===== src/rtl/sb_incr_initiator.sv =====
// sb_incr_initiator
//   Self-contained traffic initiator and checker for the switchboard packet
//   stream. It sends NPKT numbered packets out of the TX port into an
//   increment DUT. It checks every response on the RX port: each data byte
//   must come back +1 (mod 256), and dest and last must be unchanged.
//
// Ports
//   clk, nreset      clock, synchronous active-low reset
//   start            begin a run (honoured in IDLE or DONE)
//   tx_*             outgoing packet stream (data/dest/last/valid, ready in)
//   rx_*             returning packet stream (data/dest/last/valid in, ready out)
//   busy, done       run in progress / run finished
//   pass             finished with no errors and no watchdog expiry
//   err_count        mismatched or unsolicited beats, saturating
//   rx_count         responses accepted in the current run
//   timeout          watchdog fired
//
// Optional feature
//   SB_INIT_TIMEOUT_EN: adds an idle watchdog of TIMEOUT cycles. It runs
//   while responses are outstanding and ends the run early when it expires.
module sb_incr_initiator #(
    parameter int          DW      = 256,
    parameter int          NPKT    = 16,
    parameter int          MAX_OUT = 4,
    parameter logic [31:0] DEST    = 32'h0,
    parameter int          TIMEOUT = 1024
) (
    input  logic          clk,
    input  logic          nreset,
    input  logic          start,
    output logic [DW-1:0] tx_data,
    output logic [31:0]   tx_dest,
    output logic          tx_last,
    output logic          tx_valid,
    input  logic          tx_ready,
    input  logic [DW-1:0] rx_data,
    input  logic [31:0]   rx_dest,
    input  logic          rx_last,
    input  logic          rx_valid,
    output logic          rx_ready,
    output logic          busy,
    output logic          done,
    output logic          pass,
    output logic [15:0]   err_count,
    output logic [15:0]   rx_count,
    output logic          timeout
);
    localparam int NB = DW / 8;
    // One spare bit so that tx_cnt + 1 never overflows, even at NPKT = 65535.
    localparam int CW = 17;
    localparam logic [CW-1:0] NPKT_C    = CW'(NPKT);
    localparam logic [CW-1:0] LAST_C    = CW'(NPKT - 1);
    localparam logic [CW-1:0] MAX_OUT_C = CW'(MAX_OUT);

    typedef enum logic [1:0] {IDLE, RUN, DONE} state_t;

    state_t          state_reg, state_next;
    logic [CW-1:0]   tx_cnt_reg, rx_cnt_reg;
    logic [15:0]     err_reg;
    logic            timeout_reg;

    logic            in_run, start_run;
    logic            tx_fire, rx_fire, rx_expected, rx_bad, final_rx, wd_fire;
    logic [NB-1:0]   byte_bad;
    logic [DW-1:0]   pkt_data;

    assign in_run    = (state_reg == RUN);
    assign start_run = !in_run && start;

    // Packet contents depend on tx_cnt alone, so they hold steady during a stall.
    // They are forced to zero outside RUN so that all outputs read 0 after reset.
    generate
        for (genvar gi = 0; gi < NB; gi++) begin : g_bytes
            assign pkt_data[gi*8 +: 8] = tx_cnt_reg[7:0] + 8'(gi);
            assign byte_bad[gi] = rx_data[gi*8 +: 8] != (rx_cnt_reg[7:0] + 8'(gi + 1));
        end
    endgenerate

    assign tx_valid = in_run && (tx_cnt_reg < NPKT_C)
                      && ((tx_cnt_reg - rx_cnt_reg) < MAX_OUT_C);
    assign tx_data  = in_run ? pkt_data : '0;
    assign tx_dest  = in_run ? (DEST + 32'(tx_cnt_reg)) : 32'h0;
    assign tx_last  = in_run && (tx_cnt_reg == LAST_C);
    assign tx_fire  = tx_valid && tx_ready;

    assign rx_ready = in_run;
    assign rx_fire  = rx_valid && rx_ready;
    // A beat is expected if it matches a packet already sent. It also counts
    // if it matches the packet being sent this same cycle (pass-through DUT).
    assign rx_expected = rx_cnt_reg < (tx_cnt_reg + CW'(tx_fire));
    assign rx_bad   = (|byte_bad)
                      || (rx_dest != (DEST + 32'(rx_cnt_reg)))
                      || (rx_last != (rx_cnt_reg == LAST_C));
    assign final_rx = rx_fire && rx_expected && (rx_cnt_reg == LAST_C);

`ifdef SB_INIT_TIMEOUT_EN
    logic [15:0] idle_reg;

    // Counts cycles with responses outstanding and nothing arriving.
    assign wd_fire = in_run && !rx_fire && (tx_cnt_reg != rx_cnt_reg)
                     && (idle_reg == 16'(TIMEOUT - 1));

    always_ff @(posedge clk) begin
        if (!nreset) begin
            idle_reg <= '0;
        end else if (!in_run || rx_fire || (tx_cnt_reg == rx_cnt_reg)) begin
            idle_reg <= '0;
        end else if (!wd_fire) begin
            idle_reg <= idle_reg + 16'd1;
        end
    end
`else
    // No watchdog: TIMEOUT has no effect in this build.
    assign wd_fire = 1'b0 && (TIMEOUT > 0);
`endif

    always_ff @(posedge clk) begin
        if (!nreset) begin
            state_reg <= IDLE;
        end else begin
            state_reg <= state_next;
        end
    end

    always_comb begin
        state_next = state_reg;
        unique case (state_reg)
            IDLE, DONE: if (start) state_next = RUN;
            RUN:        if (final_rx || wd_fire) state_next = DONE;
            default:    state_next = IDLE;
        endcase
    end

    always_ff @(posedge clk) begin
        if (!nreset) begin
            tx_cnt_reg  <= '0;
            rx_cnt_reg  <= '0;
            err_reg     <= '0;
            timeout_reg <= 1'b0;
        end else if (start_run) begin
            tx_cnt_reg  <= '0;
            rx_cnt_reg  <= '0;
            err_reg     <= '0;
            timeout_reg <= 1'b0;
        end else if (in_run) begin
            if (tx_fire) begin
                tx_cnt_reg <= tx_cnt_reg + CW'(1);
            end
            if (rx_fire && rx_expected) begin
                rx_cnt_reg <= rx_cnt_reg + CW'(1);
            end
            // An unsolicited beat, or a bad expected one, costs exactly one error.
            if (rx_fire && (!rx_expected || rx_bad) && (err_reg != 16'hFFFF)) begin
                err_reg <= err_reg + 16'd1;
            end
            if (wd_fire) begin
                timeout_reg <= 1'b1;
            end
        end
    end

    assign busy      = in_run;
    assign done      = (state_reg == DONE);
    assign pass      = done && (err_reg == 16'h0) && !timeout_reg;
    assign err_count = err_reg;
    assign rx_count  = rx_cnt_reg[15:0];
    assign timeout   = timeout_reg;

endmodule


===== config.mk =====
export PLATFORM = ihp-sg13g2
export DESIGN_NAME = sb_incr_initiator
export DESIGN_NICKNAME = d
export VERILOG_FILES = /design/src/rtl/sb_incr_initiator.sv
export SDC_FILE = /design/constraint.sdc
export NUM_CORES = 1
export LEC_CHECK = 0
export ABC_AREA = 1
export BUFFER_PORTS_ARGS = -buffer_cell sg13g2_buf_2
export CORE_AREA = 20 20 231 234
export CTS_BUF_LIST = sg13g2_buf_8
export DETAILED_ROUTE_END_ITERATION = 12
export DIE_AREA = 0 0 251 254
export PLACE_DENSITY = 0.8
export SLEW_MARGIN = 0
export SYNTH_ARGS = -nofsm -noshare
export SYNTH_HDL_FRONTEND = slang
export SYNTH_SLANG_ARGS = --single-unit

===== constraint.sdc =====
create_clock -name clk -period 2.6 [get_ports clk]
set_input_delay 0.13 -clock clk [delete_from_list [all_inputs] [get_ports clk]]
set_output_delay 0.13 -clock clk [all_outputs]
set_load 0.005 [all_outputs]

==> flow_summary.json, run 1 <==
{
  "synth_top_area_cell": "nor2_1",
  "grt_pass1_wl_um": 118000,
  "cap_violations": 0,
  "syn_area_per_cell_um2": 9.91,
  "dieWidth_um": 251,
  "drt-initial-drc-count": 1676,
  "vdd_drop_max_mv": 5.44,
  "grt_start_max_net_pins": 9,
  "final_util": 0.633,
  "path_max_fanout": 5,
  "synthDistinctLibCells": 36,
  "first_pass_iters": 5,
  "drt_wl_total_um": 86200,
  "regArea_um2": 2560,
  "violations": "setup timing",
  "place_congestion": 0.650,
  "hp-class": "input pin to flop",
  "ys_top_cells_by_area": "nor2_1 13%, dfrbpq_1 13%, xnor2_1 9.5%",
  "coreArea_um2": 43800,
  "hold_viol_final": 0,
  "yosysWarnings": 1,
  "drv_fanout": 0,
  "clkLatencyLatePin_ns": 0.18,
  "yosysTopAreaCellShare": 0.131,
  "timing_worst_setup_path_type": "flop to flop",
  "start_kind": "flop",
  "ys_seq_elements": 52,
  "io_buffer_count": 604,
  "vias": 17300,
  "ys_seq_area_frac": 0.128,
  "cts_sinks": 52,
  "start_util": 0.453,
  "clockRootBuffer": "buf_8",
  "cts.reportedPaths.clkPinSlew_ns": 0.03,
  "clock_path_buffers": 2,
  "path_common_cell": "nand2_2",
  "setup_viol": 36,
  "drc": 0,
  "grt_remaining_overflow": 0,
  "cts_max_level": 3,
  "p_per_area_nw_per_um2": 85.1,
  "antenna_found_initial": 0,
  "dpl.hpwl_um": 75200,
  "die-area_um2": 63800,
  "netlist_area_um2": 19800,
  "period_minus_slack_ns": 3.15,
  "via_per_inst": 5.96,
  "synthFlopType": "dfrbpq_1",
  "tightest_slew_ns": 0.483,
  "syn_to_final_growth_pct": 40.0,
  "cts_tree": "done",
  "nets": 3190,
  "rsz0062_at_grt": "yes",
  "drtAntennaViolNets": 0,
  "crit_path_end_kind": "flop",
  "cts_buffers": 9,
  "holdBufCountCts": 0,
  "grtUsageTotal": 0.164,
  "wl_per_cell_um": 29.7,
  "tap_cells": 0,
  "ios": 621,
  "leakagePower_nw": 1150,
  "die_y_um": 254,
  "p_total_mw": 2.36,
  "multi_input_area_um2": 14100,
  "first_global_vias": 15500,
  "arrival_ns": 3.21,
  "slew_headroom": 0.807,
  "dr_wl_metal4_um": 9520,
  "critPathMaxStageDelay_ns": 0.20,
  "max_freq_ghz": 0.318,
  "cp_slowest_cell": "dfrbpq_1",
  "diodes": 0,
  "finClkSkew_ns": 0.00371,
  "fillers": 2559,
  "fp-row-count": 55,
  "status": "finished, violations left",
  "wl_metal3_um": 38000,
  "wl_metal2_um": 38400,
  "synthCells": 2001,
  "drv_slew": 0,
  "crit_required_ns": 2.66,
  "drive_above_1_share": 0.270,
  "finalCritPeriodShare": 1.21,
  "fin_ws_ns": -0.548
}
[cells in the final DEF, fill, tap and decap left out, drive strengths merged]
cell type,instances
a21o,4
tiehi,52
nor2,366
or2,8
inv,215
xnor2,130
and2,15
buf,1081
nand2,281
nor4,45
a22oi,30
a21oi,137
nor3,95
and3,15
nor2b,30
tielo,16
o21ai,77
and4,3
dfrbpq,52
xor2,44
nand3,55
nand3b,16
a221oi,14
nand4,63
nand2b,54
[critical path: cells and delay by family (launching register included)]
kind            cells  cell delay [ns]
compound gates      1             0.06
xor+xnor            1             0.13
buf+inv             6             0.52
flops               1             0.20
simple gates       26             2.09
[routing by layer]
| metal | vias to the layer above | part of all wire | GRT usage |
|---|---|---|---|
| Metal1 | 8081 | - | - |
| Metal4 | 33 | 0.11 | 0.0146 |
| Metal2 | 7875 | 0.45 | 0.394 |
| Metal5 | - | 0.0034 | 0.000384 |
| Metal3 | 1270 | 0.44 | 0.259 |
[cells in the mapped netlist (36+ instances only)]
master    instances
nand2_2          36
nor2_1          357
nand2_1         245
o21ai_1          77
dfrbpq_1         52
nand3_1          55
nor4_1           45
nor3_1           95
inv_1           199
xor2_1           44
xnor2_1         130
a21oi_1         127
nand4_1          63
buf_1           219
nand2b_1         54
[worst paths after layout]
path	from	to	slack [ns]	cells after the start
max	rx_cnt_reg[16]$_SDFFE_PP0P_	rx_cnt_reg[7]$_SDFFE_PP0P_	-0.55	34
min	nreset	state_reg[0]$_SDFFE_PN0P_	0.14	3
max reg2reg	rx_cnt_reg[16]$_SDFFE_PP0P_	rx_cnt_reg[7]$_SDFFE_PP0P_	-0.55	34
min reg2reg	err_count[13]$_SDFFE_PP0P_	err_count[13]$_SDFFE_PP0P_	0.33	2
[stage by stage]
stage	worst slack (ns)	cell area, um^2	cells	hold slack [ns]	TNS (ns)
2_1_floorplan	0.0413	20300	2067	0.233	0
3_3_place_gp	-0.184	26800	2830	0.311	-4.08
3_5_place_dp	-0.277	26800	2830	0.319	-7.64
4_1_cts	-0.269	27200	2855	0.124	-7.82
5_1_grt	-0.758	27700	2898	0.144	-25.17
6_report	-0.548	27700	2898	0.137	-17.72
[cell families (layout without fill, tap and decap cells)]
group	after synthesis	count (layout)	share of synthesized area
AOI/OAI and AO/OA	262	262	0.130
xor gates and xnor gates	174	174	0.127
buffers and inverters	465	1296	0.169
DFF	52	52	0.128
other	2	68	0.000732
and+or+nand+nor	1046	1046	0.444
[final cells by class]
class,count,area share
clock inverter,4,0.000785
clock buffer,9,0.00765
timing repair buffer,1072,0.330
tie,68,0.0178
inverter,211,0.0437
sequential,52,0.0921
multi-input combinational,1482,0.508
[power breakdown]
| part | internal (mW) | total, mW | switching, mW |
|---|---|---|---|
| logic | 0.375 | 0.798 | 0.423 |
| registers | 1.09 | 1.09 | 0.00295 |
| clock network | 0.260 | 0.472 | 0.211 |
[repair_timing]
action,in CTS,in global routing
setup endpoints to repair,35,35
pin swaps,9,33
setup buffers,15,44
resized for setup,19,41
Note: power is estimated with default switching activity, not from simulation.
==> inputs of run 2 (changes only) <==
--- a/config.mk
+++ b/config.mk
@@ -5,13 +5,12 @@
 export SDC_FILE = /design/constraint.sdc
 export NUM_CORES = 1
 export LEC_CHECK = 0
-export ABC_AREA = 1
 export BUFFER_PORTS_ARGS = -buffer_cell sg13g2_buf_2
-export CORE_AREA = 20 20 231 234
+export CORE_AREA = 20 20 256 259
 export CTS_BUF_LIST = sg13g2_buf_8
 export DETAILED_ROUTE_END_ITERATION = 12
-export DIE_AREA = 0 0 251 254
-export PLACE_DENSITY = 0.8
+export DIE_AREA = 0 0 276 279
+export PLACE_DENSITY = 0.77
 export SLEW_MARGIN = 0
 export SYNTH_ARGS = -nofsm -noshare
 export SYNTH_HDL_FRONTEND = slang
==> run 2 against run 1 <==
Net effect: the run still ends with setup timing unresolved; power is 2.0% lower; flip-flop and latch count stayed put; clock power rose by 3%; sequential power hardly changed; maximum frequency grew 5.3%; non-clock buffer count up 137; largest cell class unchanged; largest power group unchanged.
==> flow_summary.json, run 2 <==
{
  "status": "finished, violations left",
  "violations": "setup timing",
  "p_per_area_nw_per_um2": 71.0,
  "synthCells": 2339,
  "grtUsageTotal": 0.172,
  "cts.reportedPaths.clkPinSlew_ns": 0.03,
  "slew_headroom": 0.803,
  "coreArea_um2": 55200,
  "yosysTopAreaCellShare": 0.103,
  "finalCritPeriodShare": 1.15,
  "die_y_um": 279,
  "drv_slew": 0,
  "power.share.switching": 0.273,
  "drt-initial-drc-count": 2160,
  "final_util": 0.590,
  "ys_top_cells_by_area": "dfrbpq_1 10%, nor2_1 8.9%, buf_1 8.8%",
  "yosysMostFrequentCell": "nor2_1",
  "cp_top_family": "simple AND/OR/NAND/NOR gates",
  "ys_seq_elements": 52,
  "cts_sinks": 52,
  "crit_buf_inv": 8,
  "first_pass_iters": 5,
  "hold_viol_final": 0,
  "first_global_vias": 19500,
  "seqPwrFrac": 0.470,
  "syn_area_per_cell_um2": 10.6,
  "vias": 20800,
  "tightest_slew_ns": 0.493,
  "drive_above_1_share": 0.248,
  "tap_cells": 0,
  "via_per_inst": 6.45,
  "r2r_slack_ns": -0.39,
  "period_minus_slack_ns": 2.99,
  "clockRootBuffer": "buf_8",
  "drv_fanout": 0,
  "wl_per_cell_um": 32.8,
  "cts_max_level": 3,
  "clockPowerShare": 0.210,
  "crit_path_end_kind": "flop",
  "hp-class": "input pin to flop",
  "synthFlopType": "dfrbpq_1",
  "diodes": 0,
  "dieWidth_um": 276,
  "path_max_fanout": 8,
  "ys_seq_area_frac": 0.103,
  "vdd_drop_max_mv": 2.68,
  "netlist_area_um2": 24800,
  "cts_buffers": 9,
  "clock_path_buffers": 2,
  "routed.top_layer": "Metal5",
  "max_freq_ghz": 0.334,
  "drc": 0,
  "synth_common_cells": "305 x nor2_1, 299 x buf_1, 182 x o21ai_1",
  "setup_viol": 36,
  "clkLatencyLatePin_ns": 0.18,
  "io_buffer_count": 604,
  "arrival_ns": 3.02,
  "final_cell_mix": "693 x buf_2, 461 x buf_1, 303 x nor2_1, 182 x o21ai_1, 166 x nand2_1",
  "grt_remaining_overflow": 0,
  "final_common_cell": "buf_2",
  "ios": 621,
  "critPathMaxStageDelay_ns": 0.26,
  "fp-row-count": 62,
  "fin_ws_ns": -0.391,
  "wl_metal2_um": 42300,
  "syn_to_final_growth_pct": 31.6,
  "post-place-ws_ns": -0.493,
  "crit_required_ns": 2.63,
  "nets": 3509,
  "power_frac_comb": 0.320,
  "crit_chain": "buf_4 > buf_8 > or3_1 > buf_1 > buf_2 > xnor2_1 > nand2b_1 > nand4_1 > nor4_2 > buf_2 > nand4_1 > nor3_1 > and4_1 > nand4_1 > buf_2 > or4_1 > a21o_2 > buf_8 > buf_8 > a221oi_1",
  "p_int_mw": 1.68,
  "dr_wl_metal4_um": 12200,
  "cts_tree": "done",
  "start_kind": "flop",
  "drtAntennaViolNets": 0,
  "start_util": 0.449,
  "drt_wl_total_um": 106000,
  "wl_metal3_um": 49700,
  "die-area_um2": 77000,
  "grt_pass1_wl_um": 151000,
  "timing_worst_setup_path_type": "flop to flop",
  "place_congestion": 0.750,
  "synth_top_area_cell": "dfrbpq_1",
  "finClkSkew_ns": 0.00404,
  "fin_tns_setup_ns": -7.83,
  "cap_violations": 0,
  "antenna_found_initial": 0,
  "grt_start_max_net_pins": 9,
  "rsz0062_at_grt": "yes",
  "netSwitchingPower_uw": 632,
  "p_total_mw": 2.31,
  "yosysWarnings": 1,
  "cp_slowest_cell": "nand4_1",
  "dpl.hpwl_um": 92300,
  "synthDistinctLibCells": 42,
  "leakagePower_nw": 1590
}
-- run 2: cell count changes in the layout (fill, tap and decap cells not counted), moves of 50 or more --
cell	change
o21ai_1	+105
inv_1	-103
and2_1	+77
nand2_1	-61
buf_2	+50
-- run 2: worst reg2reg max path: cells and delay by family, from the launching register on --
kind            cells  stage delay (ns)
buf+inv             8             0.77
flops               1             0.20
simple gates        9             1.44
compound gates      2             0.32
xor+xnor            1             0.10
-- run 2: per-stage QoR --
step                      cell area [um^2]  hold slack, ns  instances
after floorplan                      25300           0.233       2405
after global placement               31900           0.314       3174
after detailed placement             31900           0.321       3174
after CTS                            32500           0.125       3211
after global routing                 32600           0.132       3220
final                                32600           0.136       3220
-- run 2: area by class of cell --
class / count / area [um^2]
Clock buffer: 9 / 212
Clock inverter: 7 / 38.1
Fill cell: 3261 / 22600
Inverter: 95 / 523
Multi-Input combinational cell: 1780 / 18000
Sequential cell: 52 / 2560
Tie cell: 68 / 494
Timing Repair Buffer: 1209 / 10700
-- run 2: per-layer routing --
metal / track usage / vias to the layer above
Metal5: 0.00310 / -
Metal4: 0.0256 / 162
Metal3: 0.290 / 1688
Metal2: 0.380 / 9408
Metal1: - / 9496
-- run 2: power by group through the flow --
stage	Sequential, mW	Clock, mW	Combinational (mW)
after global routing	1.09	0.516	0.793
after detailed placement	1.10	0	0.704
final	1.09	0.486	0.741
after CTS	1.09	0.491	0.716
after global placement	1.10	0	0.684
after floorplan	1.10	0	0.332
-- run 2: what timing repair did --
action | CTS | global route
setup endpoints to repair | 35 | 36
gates resized for setup | 39 | 14
pin swaps | 33 | 26
hold buffers | 0 | 0
setup buffers | 22 | 9
-- run 2: final timing paths --
path	startpoint	endpoint	cells after the start
setup / recovery	rx_cnt_reg[2]$_SDFFE_PP0P_	err_count[13]$_SDFFE_PP0P_	20
hold / removal	nreset	state_reg[0]$_SDFFE_PN0P_	3
setup reg to reg	rx_cnt_reg[2]$_SDFFE_PP0P_	err_count[13]$_SDFFE_PP0P_	20
hold reg to reg	tx_cnt_reg[16]$_SDFFE_PP0P_	tx_cnt_reg[16]$_SDFFE_PP0P_	1
-- run 2: logic make-up after synthesis --
group / synth area share
simple gates: 0.388
buf+inv: 0.172
compound gates: 0.190
xor+xnor: 0.119
flops: 0.103
mux: 0.0280
other cells: 0.000586
==> inputs of run 3 (changes only) <==
--- a/config.mk
+++ b/config.mk
@@ -10,7 +10,7 @@
 export CTS_BUF_LIST = sg13g2_buf_8
 export DETAILED_ROUTE_END_ITERATION = 12
 export DIE_AREA = 0 0 276 279
-export PLACE_DENSITY = 0.77
+export PLACE_DENSITY = 0.75
 export SLEW_MARGIN = 0
 export SYNTH_ARGS = -nofsm -noshare
 export SYNTH_HDL_FRONTEND = slang
==> run 3 against run 2 <==
Net effect: the run still ends with setup timing unresolved; sequential power hardly changed; first-iteration DRC count decreased by 4.8%; non-clock buffer count rose by 17; final area up 1.7%; clock-buffer cell count did not move; global-route usage increased by 0.20 points; flip-flop and latch count unchanged; wire length rose by 2.7%; clock skew increased by 0.0039 ns; register-to-register slack worse by 0.04 ns; critical path type unchanged; largest cell class unchanged.
==> flow_summary.json, run 3 (synthesized netlist as in run 2, its figures left out) <==
{
  "die_y_um": 279,
  "cts_max_level": 3,
  "coreArea_um2": 55200,
  "final_cell_mix": "711 x buf_2, 454 x buf_1, 299 x nor2_1, 182 x o21ai_1, 163 x nand2_1",
  "clockRootBuffer": "buf_8",
  "fillers": 3219,
  "globalRoute.busiestLayer": "Metal2",
  "final_cell_area_um2": 33200,
  "finClkSkew_ns": 0.00795,
  "clkLatencyLatePin_ns": 0.18,
  "drv_slew": 0,
  "crit_path_end_kind": "flop",
  "fp-row-count": 62,
  "grt_remaining_overflow": 0,
  "drtAntennaViolNets": 0,
  "status": "finished, violations left",
  "drt_wl_total_um": 108000,
  "hold_viol_final": 0,
  "syn_to_final_growth_pct": 33.8,
  "cts_sinks": 52,
  "place_congestion": 0.706,
  "die-area_um2": 77000,
  "final_util": 0.600,
  "antenna_found_initial": 0,
  "grtUsagemetal3": 0.298,
  "rsz0062_at_grt": "yes",
  "dpl.hpwl_um": 93600,
  "multi_input_area_um2": 18200,
  "regArea_um2": 2560,
  "path_max_fanout": 6,
  "timing_worst_setup_path_type": "flop to flop",
  "cts.reportedPaths.clkPinSlew_ns": 0.03,
  "start_kind": "flop",
  "drive_above_1_share": 0.264,
  "violations": "setup timing",
  "finalHoldWorstSlack_ns": 0.143,
  "placed_area_um2": 31800,
  "grtUsageTotal": 0.174,
  "arrival_ns": 3.08,
  "fin_tns_setup_ns": -11.31,
  "fin_ws_ns": -0.428,
  "tightest_slew_ns": 0.520,
  "use_metal4": 0.0265,
  "crit_required_ns": 2.65,
  "io_buffer_count": 604,
  "start_util": 0.449,
  "drv_fanout": 0,
  "slew_headroom": 0.793,
  "vias": 20900,
  "max_freq_ghz": 0.330,
  "cap_violations": 0,
  "clock_path_buffers": 2,
  "grt_pass1_wl_um": 152000,
  "cts_tree": "done",
  "cts_buffers": 9,
  "dieWidth_um": 276,
  "drt-initial-drc-count": 2057,
  "hp-class": "input pin to flop",
  "wl_per_cell_um": 33.5,
  "vdd_drop_max_mv": 3.04,
  "period_minus_slack_ns": 3.03,
  "drc": 0,
  "diodes": 0,
  "first_pass_iters": 5,
  "use_metal2": 0.377,
  "ios": 621,
  "first_global_vias": 19300,
  "tap_cells": 0,
  "setup_viol": 36,
  "p_per_area_nw_per_um2": 70.2,
  "via_per_inst": 6.47,
  "grt_start_max_net_pins": 9,
  "final_common_cell": "buf_2",
  "leakagePower_nw": 1570,
  "holdBufCountCts": 0,
  "nets": 3526,
  "finalCritPeriodShare": 1.16
}
-- run 3: changes by cell type in the layout (fill, tap and decap cells not counted), moves of 6 or more --
| cell | delta |
|---|---|
| a21oi_1 | -6 |
| a21oi_2 | +6 |
| buf_1 | -7 |
| buf_2 | +18 |
| nor4_1 | -8 |
| nor4_2 | +8 |
-- run 3: final cells by class --
cell class | count | area share
Inverter | 95 | 0.0159
Clock buffer | 9 | 0.00640
Timing Repair Buffer | 1226 | 0.335
Multi-Input combinational cell | 1780 | 0.549
Clock inverter | 7 | 0.00115
Sequential cell | 52 | 0.0772
Tie cell | 68 | 0.0149
-- run 3: final timing paths --
kind	startpoint	to	slack, ns	cells after the start
setup / recovery	rx_cnt_reg[1]$_SDFFE_PP0P_	rx_cnt_reg[6]$_SDFFE_PP0P_	-0.43	24
hold / removal	nreset	state_reg[0]$_SDFFE_PN0P_	0.14	3
setup reg to reg	rx_cnt_reg[1]$_SDFFE_PP0P_	rx_cnt_reg[6]$_SDFFE_PP0P_	-0.43	24
hold reg to reg	state_reg[0]$_SDFFE_PN0P_	state_reg[0]$_SDFFE_PN0P_	0.36	2
-- run 3: where the power goes --
| group | switching, mW | internal, mW |
|---|---|---|
| logic | 0.421 | 0.336 |
| clock network | 0.219 | 0.264 |
| registers | 0.00213 | 1.09 |
| total | 0.643 | 1.69 |
-- run 3: metal layers --
metal,share of wire,routed length [um]
Metal5,0.016,1770
Metal4,0.12,13200
Metal3,0.47,51200
Metal2,0.39,42400
-- run 3: critical path, cell delays in order (launching register included) --
cell	delay (ns)
dfrbpq_2	0.20
buf_8	0.10
buf_16	0.08
nand2b_2	0.03
a221oi_1	0.07
buf_2	0.11
o21ai_1	0.22
nand2_1	0.12
buf_1	0.09
a221oi_1	0.14
buf_2	0.12
mux2_1	0.17
a21oi_2	0.09
buf_2	0.09
nand4_1	0.12
a221oi_1	0.25
o21ai_1	0.11
buf_2	0.13
buf_8	0.09
a21oi_2	0.09
buf_8	0.11
buf_1	0.09
buf_1	0.09
nand3_1	0.09
a21oi_1	0.08
-- run 3: what timing repair did --
action                                  4_1_cts  5_1_grt
pin swaps                                    38       67
endpoints found under the setup margin       35       36
gates cloned                                  0        0
setup buffers                                28       41
resized for setup                            73       42
-- run 3: stage by stage --
step	total power, mW	setup WS (ns)	std cells
after global routing	2.41	-0.495	3237
after floorplan	1.43	0.0194	2405
after CTS	2.30	-0.263	3201
final	2.33	-0.428	3237
after global placement	1.79	-0.403	3158
after detailed placement	1.80	-0.446	3158
